[src/rtl/cfg_pkg.sv]
// cfg_pkg: shared constants and loader state encoding for the CB programming path
package cfg_pkg;
  localparam int CB_CHAIN_LEN = 69;
  localparam int CFG_WORD_W = 32;
  typedef enum logic [1:0] {IDLE, LOAD, SHIFT} ld_state_e;
endpackage

[src/rtl/cfg_piso.sv]
// cfg_piso: parallel-in/serial-out word register with a bits-left count
module cfg_piso #(
  parameter int WORD_W = 32,
  parameter int LEFT_W = $clog2(WORD_W + 1)
) (
  input  logic              clk,
  input  logic              rst,
  input  logic              load_i,
  input  logic              shift_i,
  input  logic [WORD_W-1:0] data_i,
  input  logic [LEFT_W-1:0] left_i,
  output logic              bit_o,
  output logic [LEFT_W-1:0] left_o
);
  logic [WORD_W-1:0] shreg_q;
  logic [LEFT_W-1:0] left_q;
  // load wins over shift so a word reloaded on the final bit of the previous one leaves no gap
  always_ff @(posedge clk or posedge rst)
    if (rst) begin
      shreg_q <= '0;
      left_q  <= '0;
    end else if (load_i) begin
      shreg_q <= data_i;
      left_q  <= left_i;
    end else if (shift_i) begin
      shreg_q <= shreg_q >> 1;
      left_q  <= left_q - 1'b1;
    end
  assign bit_o  = shreg_q[0];
  assign left_o = left_q;
endmodule

[src/rtl/cfg_bitstream_loader.sv]
// cfg_bitstream_loader: serializes handshaked config words LSB-first onto the CB prog chain
module cfg_bitstream_loader
  import cfg_pkg::*;
#(
  parameter int WORD_W    = CFG_WORD_W,
  parameter int CHAIN_LEN = CB_CHAIN_LEN,
  parameter int CNT_W     = $clog2(CHAIN_LEN + 1)
) (
  input  logic              prog_clk,
  input  logic              rst,
  input  logic              start,
  input  logic              abort,
  input  logic [WORD_W-1:0] word_data,
  input  logic              word_valid,
  output logic              word_ready,
  output logic              prog_dout,
  output logic              prog_en,
  output logic              busy,
  output logic              done,
  output logic [CNT_W-1:0]  bit_cnt
);
  localparam int LEFT_W = $clog2(WORD_W + 1);
  ld_state_e state_q;
  logic [CNT_W-1:0] bit_cnt_q, bit_cnt_d, remain;
  logic [LEFT_W-1:0] left, left_ld;
  logic prog_dout_q, prog_en_q, done_q;
  logic piso_bit, last_bit, more, hs, finishing, shifting;
  // handshake, shift qualification and the bit budget for the next word
  always_comb begin
    last_bit   = state_q == SHIFT && left == LEFT_W'(1);
    more       = (bit_cnt_q + 1'b1) < CNT_W'(CHAIN_LEN);
    word_ready = state_q == LOAD || (last_bit && more);
    hs         = word_valid && word_ready && !abort;
    finishing  = state_q == SHIFT && bit_cnt_q == CNT_W'(CHAIN_LEN);
    shifting   = state_q == SHIFT && !finishing && !abort;
    bit_cnt_d  = bit_cnt_q + CNT_W'(shifting);
    remain     = CNT_W'(CHAIN_LEN) - bit_cnt_d;
    left_ld    = remain > CNT_W'(WORD_W) ? LEFT_W'(WORD_W) : LEFT_W'(remain);
  end
  cfg_piso #(.WORD_W(WORD_W), .LEFT_W(LEFT_W)) u_piso (
    .clk    (prog_clk),
    .rst    (rst),
    .load_i (hs),
    .shift_i(shifting),
    .data_i (word_data),
    .left_i (left_ld),
    .bit_o  (piso_bit),
    .left_o (left)
  );
  // load sequencing; prog_dout holds its last value whenever prog_en drops
  always_ff @(posedge prog_clk or posedge rst)
    if (rst) begin
      state_q     <= IDLE;
      bit_cnt_q   <= '0;
      prog_dout_q <= 1'b0;
      prog_en_q   <= 1'b0;
      done_q      <= 1'b0;
    end else if (state_q == IDLE) begin
      prog_en_q <= 1'b0;
      if (start) begin
        state_q   <= LOAD;
        bit_cnt_q <= '0;
        done_q    <= 1'b0;
      end
    end else if (abort || finishing) begin
      state_q   <= IDLE;
      prog_en_q <= 1'b0;
      done_q    <= finishing && !abort;
    end else begin
      prog_en_q <= shifting;
      if (shifting) prog_dout_q <= piso_bit;
      bit_cnt_q <= bit_cnt_d;
      state_q   <= (hs || (state_q == SHIFT && !(last_bit && more))) ? SHIFT : LOAD;
    end
  assign prog_dout = prog_dout_q;
  assign prog_en   = prog_en_q;
  assign busy      = state_q != IDLE;
  assign done      = done_q;
  assign bit_cnt   = bit_cnt_q;
endmodule

[config.mk]
export PLATFORM = asap7
export DESIGN_NAME = cfg_bitstream_loader
export DESIGN_NICKNAME = d
export VERILOG_FILES = /design/src/rtl/cfg_pkg.sv /design/src/rtl/cfg_piso.sv /design/src/rtl/cfg_bitstream_loader.sv
export SDC_FILE = /design/constraint.sdc
export NUM_CORES = 1
export LEC_CHECK = 0
export ABC_AREA = 1
export BUFFER_PORTS_ARGS = -buffer_cell BUFx4_ASAP7_75t_R
export CORE_MARGIN = 0.5
export CORE_UTILIZATION = 30
export CORNER = TC
export CTS_CLUSTER_DIAMETER = 40
export DETAILED_ROUTE_END_ITERATION = 7
export HOLD_SLACK_MARGIN = 8.0
export SLEW_MARGIN = 0
export SYNTH_ARGS = -nofsm -noshare
export SYNTH_HDL_FRONTEND = slang
export SYNTH_SLANG_ARGS = --single-unit
[constraint.sdc]
# times in ps, capacitances in fF
create_clock -name prog_clk -period 460 [get_ports prog_clk]
set_clock_uncertainty 20 [all_clocks]
set_input_delay 46 -clock prog_clk [delete_from_list [all_inputs] [get_ports prog_clk]]
set_output_delay 46 -clock prog_clk [all_outputs]
set_load 2 [all_outputs]
; ---- After elaboration in Yosys (flattened, before gate mapping)
; Index checks and enable logic that the tools add are counted.
[totals]
reg_bits = 50
output_inout_bits = 12
wordCells = 60
[op_classes]
add_sub_neg = 4
n_lt_le_gt_ge = 2
eq_ne = 6
n_mux = 17
bitwise_logic = 2
reduce_logical = 22
[ops]
columns = cell, count
row1 = $mux 32, 2
row2 = $mux 7, 3
row3 = $mux 6, 3
row4 = $logic_and 1x1->1, 9
row5 = $mux 2, 4
row6 = $add 7x1->7, 1
row7 = $add 7x1->7 const B, 1
row8 = $eq 7x7->1 const B, 1
row9 = $gt 7x6->1 const B, 1
row10 = $lt 7x7->1 const B, 1
row11 = $sub 7x7->7 const A, 1
row12 = $eq 6x1->1 const B, 1
row13 = $reduce_bool 2->1, 3
row14 = $sub 6x1->6 const B, 1
row15 = $mux 1, 5
row16 = $ne 2x2->1 const B, 2
row17 = $reduce_and 2->1, 2
row18 = $logic_not 1->1, 3
row19 = $logic_or 1x1->1, 3
row20 = $reduce_and 3->1, 1
row21 = $eq 2x1->1 const B, 1
row22 = $eq 2x2->1 const B, 1
row23 = $logic_not 2->1, 1
row24 = $not 1->1, 2

; ---- Depth between registers and ports, before layout
; Gate-level depths: netlist of run 1.
[logic_depth]
depth_word = 10
ltp_mapped = 14
mapped_depth_nobuf = 13

; ---- By module
; From an unflattened synthesis of run 1, not the netlist that was laid out.
[hier_totals]
hier_cells = 304
area_unflattened_um2 = 44.236
[by_module_without_submodules]
columns = module, n_inst, cells_each, area_per_inst_um2
row1 = cfg_piso, 1, 180, 27.600
row2 = cfg_bitstream_loader, 1, 124, 16.636

; ---- Worst setup path after synthesis of run 1
; OpenSTA, ideal clock, no wires.
[synth_timing]
kind = flip-flop to flip-flop
start = reg bit_cnt_q[3] (netlist: bit_cnt[3])
end = reg u_piso.left_q[5] (netlist: u_piso.left_o[5])
setup_ps = 28.4
arrival_time_ps = 339.3
t_required_ps = 411.6
slack_ps = 72.3
path_stages_with_launch = 13
period_less_slack_ps = 387.7
path_cell_list = DFFASRHQNx1 > NAND2x1 > NOR2x1 > AOI21x1 > NAND2x2 > XOR2x2 > INVx3 > NOR3x2 > AOI21x1 > NOR2x2 > INVx2 > OAI21x1 > OAI21x1
[synth_via]
elab_chain_cells = 10
[synth_lines]
columns = element, line_no
row1 = from (decl), cfg_bitstream_loader.sv:24  ; logic [CNT_W-1:0] bit_cnt_q, bit_cnt_d, remain;
row2 = from (signal assigned), cfg_bitstream_loader.sv:72  ; bit_cnt_q <= bit_cnt_d;
row3 = $eq 7x7->1, cfg_bitstream_loader.sv:34  ; finishing = state_q == SHIFT && bit_cnt_q == CNT_W'(CHAIN_LEN);
row4 = $logic_and 1x1->1, cfg_bitstream_loader.sv:34
row5 = $logic_not 1->1, cfg_bitstream_loader.sv:35  ; shifting = state_q == SHIFT && !finishing && !abort;
row6 = $logic_and 1x1->1 (2 in a row), cfg_bitstream_loader.sv:35
row7 = $add 7x1->7, cfg_bitstream_loader.sv:36  ; bit_cnt_d = bit_cnt_q + CNT_W'(shifting);
row8 = $sub 7x7->7, cfg_bitstream_loader.sv:37  ; remain = CNT_W'(CHAIN_LEN) - bit_cnt_d;
row9 = $gt 7x6->1, cfg_bitstream_loader.sv:38  ; left_ld = remain > CNT_W'(WORD_W) ? LEFT_W'(WORD_W) : LEFT_W'(remain);
row10 = $mux 6, cfg_bitstream_loader.sv:38
row11 = $mux 6, cfg_piso.sv:22  ; end else if (load_i) begin
row12 = to (signal assigned), cfg_piso.sv:24  ; left_q <= left_i;
row13 = to (signal assigned), cfg_piso.sv:27  ; left_q <= left_q - 1'b1;
row14 = to (decl), cfg_piso.sv:16  ; logic [LEFT_W-1:0] left_q;
; Parallel ways exist; a longest one is shown, timed or not.
; A chain may end at the register's enable or synchronous reset.

; ---- Worst setup path in the final report of run 1
[layout_timing]
start = reg bit_cnt_q[1] (netlist: bit_cnt[1])
end = reg u_piso.left_q[5] (netlist: u_piso.left_o[5])
; The elaborated chain is that of the path after synthesis.

==> results.txt, run 1 <==
----------------------------------------------------
[Route]
  Initial drt markers ... 141
  Number of remaining DRC errors ... 0
  Number of iterations in the first detailed-routing pass ... 3
  Number of nets still failing antenna checks after routing ... 0
  Average wire per cell in the routed design ... 1.70 um
  Via Count ... 3482
  Vias per cell ... 6.27
  Routed WL ... 941 um

[Final layout]
  # nets final ... 503
  Share of cells above drive strength 1 ... 33.8%
  Multi-input gate area in the final layout ... 21.3 sq um
  Area growth, synth to finish ... 32.0%
  Final-layout fill cell count ... 728
  FF/Latch Area ... 19.0 sq um
  Antenna diode count ... 0

[GRT]
  Vias in the first global route ... 3276
  Wire length of the first global-routing pass ... 1.55 mm
  M2 capacity usage during global routing ... 15.6%
  All-layer global routing usage ... 6.83%
  Overflow left after global routing ... 0
  Global routing usage on M3 ... 13.7%
  Pin count of the biggest net entering global routing ... 51
  M4 Use GR ... 1.83%
  Busiest metal layer after global routing ... M2

[Floorplan]
  Count of pins on the block boundary ... 49
  Area of the die ... 174 sq um
  Number of standard-cell rows in the floorplan ... 44
  Effective utilization at floorplan ... 31.0%
  Core Box Area ... 144 sq um
  Die Width ... 13.2 um
  Die Y-Extent ... 13.2 um

[Timing]
  Slew at the pin with the worst max-slew slack ... 227 ps
  Final count of hold timing violations ... 0
  Setup repair after global routing missed its margin ... no
  Top achievable clock speed ... 2.39 GHz
  Setup Viol. Count Final ... 0
  Post-route setup slack ... 41.3 ps
  Final slew viol count ... 0
  Tcrit/Tclk final ... 91.0%
  Worst rel slew slack ... 29.0%
  Setup TNS ... 0 ps
  Fin crit period ... 419 ps

[Critical path]
  Critical Setup Path Class ... flop to flop
  Sort of element at the start of the critical path ... flop
  Cells along the critical path ... NAND2x2, NOR2x1, AOI21x1, NAND2x2, XOR2x2, INVx3, NOR3x2, AOI21x1, NOR2x2, INVx2, OAI21x1, OAI21x1
  Slowest CP cell ... DFFASRHQNx1_ASAP7_75t_R
  Buf+Inv Stages, Crit Path ... 2
  Critical path capture point type ... flop
  Critical Path Fanout Max ... 6
  Category of cells accounting for the largest share of critical-path delay ... simple AND/OR/NAND/NOR gates
  Endpoint arrival time on the critical path ... 440 ps
  Worst Path Required ... 482 ps
  Longest individual stage delay on the worst path ... 99 ps

[Clock tree]
  Clock sink count ... 50
  Clock buffer count from CTS ... 5
  Clock Pin Slew Worst Setup and Hold Paths ... 31 ps
  Root cell of the clock tree ... BUFx4_ASAP7_75t_R
  Clock latency of the later-clocked register in the worst-skew pair ... 61 ps
  Bufs on Longest Clock Path ... 2
  # H-tree levels ... 2
  # resized after CTS ... 0
  Clock tree from TritonCTS ... done

[Pwr]
  Switching share of total power ... 36.1%
  Static leakage power ... 41.2 nW
  Cell internal power dissipation ... 297 uW
  Proportion of power drawn by combinational gates ... 39.5%
  Pwr/cell area ... 7910 nW/um^2
  Relative contribution of sequential cells to total power ... 45.1%
  Net switching component of the power ... 168 uW
  Clock network power share ... 15.4%
  Worst IR Drop VDD ... 1.71 mV

[Yosys]
  Number of library cell types mapped by synthesis ... 35
  Sequential share of the synthesized area ... 42.6%
  Post-synthesis area per instance ... 0.143 sq um
  Gate count after technology mapping ... 312
  Flops & latches, synth ... 50
  Netlist Area Pre-Place ... 44.5 sq um
  Synth Warn # ... 1

[Job]
  Number of max-cap violations ... 0

[Placed design]
  Post-detailed-placement half-perimeter wirelength ... 625 um
  Number of buffers added on ports ... 48
  Post-place setup slack ... 44.9 ps
  Final weighted congestion in routability-driven placement ... 0.540

[Worst hold path]
  Class of the tightest hold or removal check ... input port to flop

[Status]
  Status ... finished clean

----------------------------------------------------
-- tightest hold or removal path, cell delays in order --
cell                 delay, ps
BUFx2_ASAP7_75t_R           15
BUFx4_ASAP7_75t_R           24
AO221x1_ASAP7_75t_R         24
-- synth_stat cells, drive strengths merged --
cell type  number  area, sq um
INV            59         2.77
DFFASRHQN      50         19.0
OAI22           1        0.146
AND5            1        0.117
TIEHI           1       0.0437
NAND3          10         1.74
NAND2          20         2.04
NOR3            4        0.773
AND3           36         3.15
OR3             1       0.0875
AO21            9        0.787
AO32            6        0.700
AO221          30         4.37
AO22            4        0.525
AOI21          14         1.63
XOR2            7         1.12
OAI21           9         1.05
NOR2           21         1.95
OA211           1        0.117
OA21            1        0.102
AND2            6        0.525
OR2             1       0.0875
AOI211          1        0.175
BUF            18         1.44
OR5             1        0.117
-- metrics by stage --
step | hold slack (ps) | std cells | power, mW | utilization [%] | cell area [sq um]
after detailed placement | 39.1 | 485 | 0.388 | 37.0 | 53.2
after global placement | 39.0 | 485 | 0.386 | 37.0 | 53.2
after floorplan | 32.5 | 361 | 0.356 | - | 46.7
after global routing | 8.51 | 555 | 0.485 | 40.9 | 58.8
final | 10.7 | 555 | 0.465 | 40.9 | 58.8
after CTS | 8.08 | 550 | 0.467 | 40.6 | 58.4
-- placed cells by master (no fill, tap or decap), drive strengths merged, types with 4 or more instances in the layout --
| master | synthesis | routed |
|---|---|---|
| AND2 | 6 | 6 |
| AND3 | 36 | 36 |
| AO21 | 9 | 9 |
| AO22 | 4 | 4 |
| AO221 | 30 | 30 |
| AO32 | 6 | 6 |
| AOI21 | 14 | 14 |
| BUF | 18 | 121 |
| DFFASRHQN | 50 | 50 |
| INV | 59 | 61 |
| NAND2 | 20 | 20 |
| NAND3 | 10 | 10 |
| NOR2 | 21 | 21 |
| NOR3 | 4 | 4 |
| OAI21 | 9 | 9 |
| TIEHI | 1 | 50 |
| XOR2 | 7 | 7 |
-- logic make-up (layout without fill, tap and decap cells) --
group,Yosys count,count (layout),share of synthesized area [%]
XOR/XNOR,7,7,2.52
other,1,50,0.0982
buffers and inverters,77,183,9.46
flip-flops,50,50,42.6
AND/OR/NAND/NOR,101,101,23.8
AO/OA/AOI/OAI,76,76,21.6
-- power by group through the flow --
stage | Combinational [mW] | Clock, mW | Sequential [mW]
5_1_grt | 0.195 | 0.0778 | 0.212
3_3_place_gp | 0.173 | 0 | 0.213
3_5_place_dp | 0.174 | 0 | 0.214
2_1_floorplan | 0.146 | 0 | 0.210
4_1_cts | 0.183 | 0.0740 | 0.210
6_report | 0.184 | 0.0718 | 0.210
-- per-layer routing --
layer | wire length [um] | vias up
M7 | 0 | -
M6 | 0 | 0
M5 | 24 | 0
M4 | 69 | 32
M3 | 472 | 207
M2 | 375 | 1918
M1 | - | 1325
-- state kept, by name, indices dropped and copies added (netlist names) --
register	cells
prog_dout	1
u_piso.shreg_q	32
done	1
u_piso.left_o	6
state_q	2
prog_en	1
bit_cnt	7
-- cell type report --
class	instances	area share [%]
clock inverter	3	0.868
tie	50	3.72
tap	88	4.37
multi-input combinational	184	36.3
inverter	59	4.74
sequential	50	32.3
timing repair buffer	116	16.9
clock buffer	5	0.868
-- path summary, 6_finish.rpt --
kind                                          from                  to  slack [ps]  cells past startpoint
max in group asynchronous                      rst    u_piso.left_o[4]         355                      2
worst max register to register          bit_cnt[1]    u_piso.left_o[5]          41                     12
worst min-delay path                 word_data[20]  u_piso.shreg_q[20]          11                      3
min in group asynchronous                      rst          bit_cnt[6]          23                      2
worst max-delay path                    bit_cnt[1]    u_piso.left_o[5]          41                     12
worst min register to register  u_piso.shreg_q[17]  u_piso.shreg_q[17]          37                      1
-- timing repair --
item,CTS,global route
hold buffers,57,5
endpoints found under the hold margin,34,5
setup buffers,0,0
Power figures use the tool's default switching activity.
==> inputs of run 2 (changes only) <==
--- a/config.mk
+++ b/config.mk
@@ -13,6 +13,7 @@
 export CTS_CLUSTER_DIAMETER = 40
 export DETAILED_ROUTE_END_ITERATION = 7
 export HOLD_SLACK_MARGIN = 8.0
+export PLACE_DENSITY_LB_ADDON = 0.05
 export SLEW_MARGIN = 0
 export SYNTH_ARGS = -nofsm -noshare
 export SYNTH_HDL_FRONTEND = slang
==> run 2 against run 1 <==
Net effect: via count down 1.4%; power down 1.2%; sequential power about the same; combinational power about the same; cell area down 0.35%; maximum frequency about the same; utilization down 0.14 points; critical endpoint is now u_piso.shreg_q[31]; largest cell class unchanged.
==> results.txt, run 2 (synthesized netlist as in run 1, its figures left out) <==
----------------------------------------------------
[Status]
  Status ... finished clean

[GRT]
  Wire length of the first global-routing pass ... 1.52 mm
  Vias in the first global route ... 3094
  All-layer global routing usage ... 6.92%
  Overflow left after global routing ... 0
  Pin count of the biggest net entering global routing ... 51

[Clock tree]
  Clock buffer count from CTS ... 5
  Bufs on Longest Clock Path ... 2
  Clock sink count ... 50
  Clock Pin Slew Worst Setup and Hold Paths ... 28 ps
  Clock latency of the later-clocked register in the worst-skew pair ... 60 ps
  Count of buffers added by post-CTS timing repair for setup ... 0
  Root cell of the clock tree ... BUFx4_ASAP7_75t_R
  Hold buffer count at cts ... 35
  # resized after CTS ... 0
  Clock tree from TritonCTS ... done
  # H-tree levels ... 2

[Critical path]
  Endpoint arrival time on the critical path ... 454 ps
  Critical Path Fanout Max ... 31
  Sort of element at the start of the critical path ... flop
  Launching instance or port of the critical path ... bit_cnt[0]
  Longest individual stage delay on the worst path ... 81 ps
  Critical path capture point type ... flop
  Reg2Reg Depth ... 10
  Cells along the critical path ... BUFx3, NOR2x2, AND3x1, AND3x1, INVx1, AOI21x1, OAI21x1, NAND2x2, INVx2, AO32x1
  Slowest CP cell ... DFFASRHQNx1_ASAP7_75t_R
  Critical Setup Path Class ... flop to flop
  Worst Path Required ... 495 ps
  Critical Path Most Common Cell ... AND3x1_ASAP7_75t_R
  RR Startpoint ... bit_cnt[0]

[Floorplan]
  Die Y-Extent ... 13.2 um
  Area of the die ... 174 sq um
  Count of pins on the block boundary ... 49
  Die Width ... 13.2 um
  Number of standard-cell rows in the floorplan ... 44
  Core Box Area ... 144 sq um
  Effective utilization at floorplan ... 31.0%

[Pwr]
  Cell internal power dissipation ... 299 uW
  Static leakage power ... 41.8 nW
  Net switching component of the power ... 161 uW
  Pwr/cell area ... 7850 nW/um^2
  Switching share of total power ... 34.9%
  Clock network power share ... 14.4%
  Proportion of power drawn by combinational gates ... 40.1%
  Worst IR Drop VDD ... 1.99 mV
  Relative contribution of sequential cells to total power ... 45.5%

[Route]
  Via Count ... 3433
  Average wire per cell in the routed design ... 1.75 um
  Routed WL ... 967 um
  Initial drt markers ... 92
  Number of iterations in the first detailed-routing pass ... 4
  Vias per cell ... 6.20
  Number of remaining DRC errors ... 0
  Number of nets still failing antenna checks after routing ... 0

[Timing]
  Setup repair after global routing missed its margin ... no
  Setup TNS ... 0 ps
  Fin crit period ... 419 ps
  Post-route setup slack ... 41.0 ps
  Tcrit/Tclk final ... 91.1%
  Final slew viol count ... 0
  Hold_ws ... 11.7 ps
  Worst rel slew slack ... 28.4%
  Slew at the pin with the worst max-slew slack ... 229 ps
  Setup Viol. Count Final ... 0
  Final count of hold timing violations ... 0
  Top achievable clock speed ... 2.39 GHz

[Job]
  Number of max-cap violations ... 0

[Worst hold path]
  Count of cells along the worst hold path ... 3
  Class of the tightest hold or removal check ... input port to flop
  Min-delay src ... word_data[6]

[Placed design]
  Final weighted congestion in routability-driven placement ... 0.546
  Post-place instance area ... 53.6 sq um
  Post-detailed-placement half-perimeter wirelength ... 663 um
  Number of buffers added on ports ... 48
  Post-place setup slack ... 44.9 ps

[Final layout]
  Most common library cell in the layout ignoring fill and taps ... BUFx2_ASAP7_75t_R
  Share of cells above drive strength 1 ... 33.7%
  Antenna diode count ... 0
  Final-layout fill cell count ... 750
  # nets final ... 502
  Largest Register ... u_piso.shreg_q
  Area growth, synth to finish ... 31.5%
  Design area ... 58.6 sq um
  Flip-flop count of the largest register, all copies and words added ... 32
  Highest-count cells in the layout ignoring fill and taps ... BUFx2_ASAP7_75t_R (60), BUFx4_ASAP7_75t_R (53), INVx1_ASAP7_75t_R (50), DFFASRHQNx1_ASAP7_75t_R (50), TIEHIx1_ASAP7_75t_R (50)

----------------------------------------------------
-- run 2: metrics by stage --
| step | total power [mW] | util [%] | cells |
|---|---|---|---|
| final | 0.460 | 40.8 | 554 |
| after global routing | 0.480 | 40.8 | 554 |
| after CTS | 0.461 | 39.6 | 531 |
| after detailed placement | 0.389 | 37.3 | 488 |
| after global placement | 0.389 | 37.3 | 488 |
| after floorplan | 0.356 | - | 361 |
-- run 2: final timing paths --
kind	slack (ps)	end
setup / recovery	41	u_piso.shreg_q[31]
hold / removal	12	u_piso.shreg_q[6]
setup reg to reg	41	u_piso.shreg_q[31]
hold reg to reg	37	u_piso.shreg_q[17]
max in group asynchronous	352	u_piso.shreg_q[24]
min in group asynchronous	25	u_piso.shreg_q[1]
-- run 2: layout make-up --
type / count / area (sq um) / share of cell area, %
clock buffers: 7 / 0.656 / 1.12
clock inverters: 1 / 0.0729 / 0.124
inverters: 59 / 2.78 / 4.75
multi-input cells: 184 / 21.3 / 36.4
flip-flops and latches: 50 / 19.0 / 32.4
well taps: 88 / 2.57 / 4.38
tie cells: 50 / 2.19 / 3.73
repair buffers: 115 / 10.0 / 17.1
-- run 2: layer usage --
metal  routed length, um  GRT usage, %  up-vias
M1                     -             -     1323
M2                   423          16.8     1911
M3                   461          13.2      168
M4                    57          2.04       31
M5                    24          1.80        0
M6                     0             0        0
M7                     0             0        -
-- run 2: critical path, delay by kind of cell (launching register included) --
| family | cells | cell delay, ps |
|---|---|---|
| compound gates | 3 | 95 |
| buf+inv | 3 | 95 |
| flops | 1 | 81 |
| simple gates | 4 | 119 |
-- run 2: power groups by stage --
stage / combinational (mW) / sequential, mW / clock [mW]
floorplan: 0.146 / 0.210 / 0
global placement: 0.176 / 0.213 / 0
detailed placement: 0.176 / 0.213 / 0
CTS: 0.182 / 0.209 / 0.0695
global route: 0.195 / 0.212 / 0.0734
finish: 0.184 / 0.209 / 0.0664
==> inputs of run 3 (changes only) <==
--- a/config.mk
+++ b/config.mk
@@ -13,7 +13,7 @@
 export CTS_CLUSTER_DIAMETER = 40
 export DETAILED_ROUTE_END_ITERATION = 7
 export HOLD_SLACK_MARGIN = 8.0
-export PLACE_DENSITY_LB_ADDON = 0.05
+export PLACE_DENSITY_LB_ADDON = 0.3
 export SLEW_MARGIN = 0
 export SYNTH_ARGS = -nofsm -noshare
 export SYNTH_HDL_FRONTEND = slang
==> run 3 against run 2 <==
Net effect: power is 1.8% higher; via count is 1.8% higher; largest power group unchanged; cell area is 0.67% higher; die area stayed put; combinational power hardly changed; critical endpoint is now word_ready; worst hold slack better by 3.8 ps; critical path depth is 3 lower; non-clock buffer count is 5 higher; utilization is 0.27 points higher; clock-buffer cell count is 2 lower.
==> results.txt, run 3 (synthesized netlist as in run 1, its figures left out) <==
----------------------------------------------------
[Status]
  Status ... finished clean

[Critical path]
  Sort of element at the start of the critical path ... flop
  Launching instance or port of the critical path ... bit_cnt[1]
  Buf+Inv Stages, Crit Path ... 2
  Critical Path Most Common Cell ... AND3x1_ASAP7_75t_R
  Critical path capture point type ... output port
  Critical Path Fanout Max ... 6
  Longest individual stage delay on the worst path ... 100 ps
  Category of cells accounting for the largest share of critical-path delay ... simple AND/OR/NAND/NOR gates
  Internal reg-to-reg setup slack ... 44 ps
  Endpoint arrival time on the critical path ... 357 ps
  RR Startpoint ... bit_cnt[1]
  Cells along the critical path ... NOR2x2, AND3x1, AND3x1, INVx1, AOI21x1, OR2x2, BUFx4
  Critical Setup Path Class ... flop to output port
  Worst Path Required ... 394 ps
  Cell depth of the worst setup path ... 7
  Slowest CP cell ... DFFASRHQNx1_ASAP7_75t_R
  Last element of the critical path ... word_ready
  Crit Reg-Reg Endpoint ... u_piso.left_o[0]
  Reg2Reg Depth ... 11

[Pwr]
  Worst IR Drop VDD ... 1.57 mV
  Cell internal power dissipation ... 299 uW
  Proportion of power drawn by combinational gates ... 39.3%
  Clock network power share ... 15.9%
  Total chip power ... 468 uW
  Net switching component of the power ... 169 uW
  Relative contribution of sequential cells to total power ... 44.8%
  Static leakage power ... 41.8 nW
  Pwr/cell area ... 7930 nW/um^2
  Switching share of total power ... 36.1%

[Placed design]
  Number of buffers added on ports ... 48
  Number of instances in the placed design ... 485
  Final weighted congestion in routability-driven placement ... 0.541
  Post-place instance area ... 53.3 sq um
  Post-detailed-placement half-perimeter wirelength ... 618 um

[Clock tree]
  Clock buffer count from CTS ... 5
  Root cell of the clock tree ... BUFx4_ASAP7_75t_R
  # H-tree levels ... 2
  Bufs on Longest Clock Path ... 2
  Clock tree from TritonCTS ... done
  Clock sink count ... 50
  Clock latency of the later-clocked register in the worst-skew pair ... 63 ps
  Clock Pin Slew Worst Setup and Hold Paths ... 32 ps

[Timing]
  Final slew viol count ... 0
  Worst rel slew slack ... 27.7%
  Setup Viol. Count Final ... 0
  Final count of hold timing violations ... 0
  Setup TNS ... 0 ps
  Tcrit/Tclk final ... 91.8%
  Fin crit period ... 422 ps
  Top achievable clock speed ... 2.37 GHz
  Slew at the pin with the worst max-slew slack ... 231 ps
  Setup repair after global routing missed its margin ... no

[Floorplan]
  Number of standard-cell rows in the floorplan ... 44
  Core Box Area ... 144 sq um
  Die Width ... 13.2 um
  Die Y-Extent ... 13.2 um
  Area of the die ... 174 sq um
  Effective utilization at floorplan ... 31.0%
  Count of pins on the block boundary ... 49

[Final layout]
  Flip-flop count of the largest register, all copies and words added ... 32
  Non-Filler Instances ... 559
  Antenna diode count ... 0
  Largest Register ... u_piso.shreg_q
  Area growth, synth to finish ... 32.4%
  Design area ... 59.0 sq um
  # nets final ... 507
  Share of cells above drive strength 1 ... 34.4%
  Most common library cell in the layout ignoring fill and taps ... BUFx2_ASAP7_75t_R
  Highest-count cells in the layout ignoring fill and taps ... BUFx2_ASAP7_75t_R (66), BUFx4_ASAP7_75t_R (53), INVx1_ASAP7_75t_R (50), DFFASRHQNx1_ASAP7_75t_R (50), TIEHIx1_ASAP7_75t_R (50)

[GRT]
  Pin count of the biggest net entering global routing ... 51
  All-layer global routing usage ... 6.74%
  Overflow left after global routing ... 0
  Vias in the first global route ... 3381
  Wire length of the first global-routing pass ... 1.53 mm

[Route]
  Initial drt markers ... 93
  Via Count ... 3494
  Number of nets still failing antenna checks after routing ... 0
  Routed WL ... 927 um
  Number of iterations in the first detailed-routing pass ... 4
  Number of remaining DRC errors ... 0
  Average wire per cell in the routed design ... 1.66 um
  Vias per cell ... 6.25

[Worst hold path]
  Class of the tightest hold or removal check ... input port to flop
  Min-delay src ... abort
  Count of cells along the worst hold path ... 4

[Job]
  Number of max-cap violations ... 0

----------------------------------------------------
run 3: cell count changes in the layout (fill, tap and decap cells not counted):
cell	change
BUFx2_ASAP7_75t_R	+6
INVx5_ASAP7_75t_R	+2
BUFx6f_ASAP7_75t_R	-1
BUFx3_ASAP7_75t_R	-2
INVx3_ASAP7_75t_R	-1
INVx8_ASAP7_75t_R	+1
run 3: metal layers:
| layer | GRT usage [%] | up-vias | wire length (um) |
|---|---|---|---|
| M5 | 1.84 | 0 | 25 |
| M7 | 0 | - | 0 |
| M3 | 13.6 | 186 | 466 |
| M1 | - | 1333 | - |
| M2 | 15.4 | 1930 | 366 |
| M4 | 2.04 | 45 | 68 |
| M6 | 0 | 0 | 0 |
run 3: area by class of cell:
type	count	area, sq um
fill	751	84.7
inverter	59	2.78
tap	88	2.57
multi-input combinational	184	21.3
clock buffer	5	0.510
tie	50	2.19
clock inverter	3	0.350
sequential	50	19.0
timing repair buffer	120	10.3
run 3: per-stage QoR:
stage	utilization [%]	setup WS, ps	hold WS, ps
floorplan	-	72.3	32.5
global placement	37.1	49.8	38.6
detailed placement	37.1	42.7	39.1
CTS	41.0	38.3	8.97
global route	41.0	26.8	13.1
finish	41.0	37.5	15.5
run 3: repair_timing:
item,in CTS,in global routing
setup buffers,0,0
gates resized for setup,0,0
hold buffers,65,1
endpoints found under the hold margin,34,1
run 3: power by group through the flow:
stage                     logic, mW  clock network [mW]  registers (mW)
after CTS                     0.184              0.0772           0.210
final                         0.184              0.0746           0.209
after detailed placement      0.174                   0           0.214
after floorplan               0.146                   0           0.210
after global routing          0.194              0.0813           0.212
after global placement        0.173                   0           0.213
run 3: worst min-delay path, cell delays in order:
cell,delay [ps]
BUFx2_ASAP7_75t_R,13
BUFx4_ASAP7_75t_R,23
NOR2x1_ASAP7_75t_R,13
AND2x2_ASAP7_75t_R,21
run 3: worst min path at each step:
stage                         endpoint  slack (ps)
detailed placement  u_piso.shreg_q[17]          39
CTS                         state_q[0]           9
global route                state_q[1]          13
finish                      state_q[1]          16
global placement    u_piso.shreg_q[17]          39
floorplan           u_piso.shreg_q[17]          33
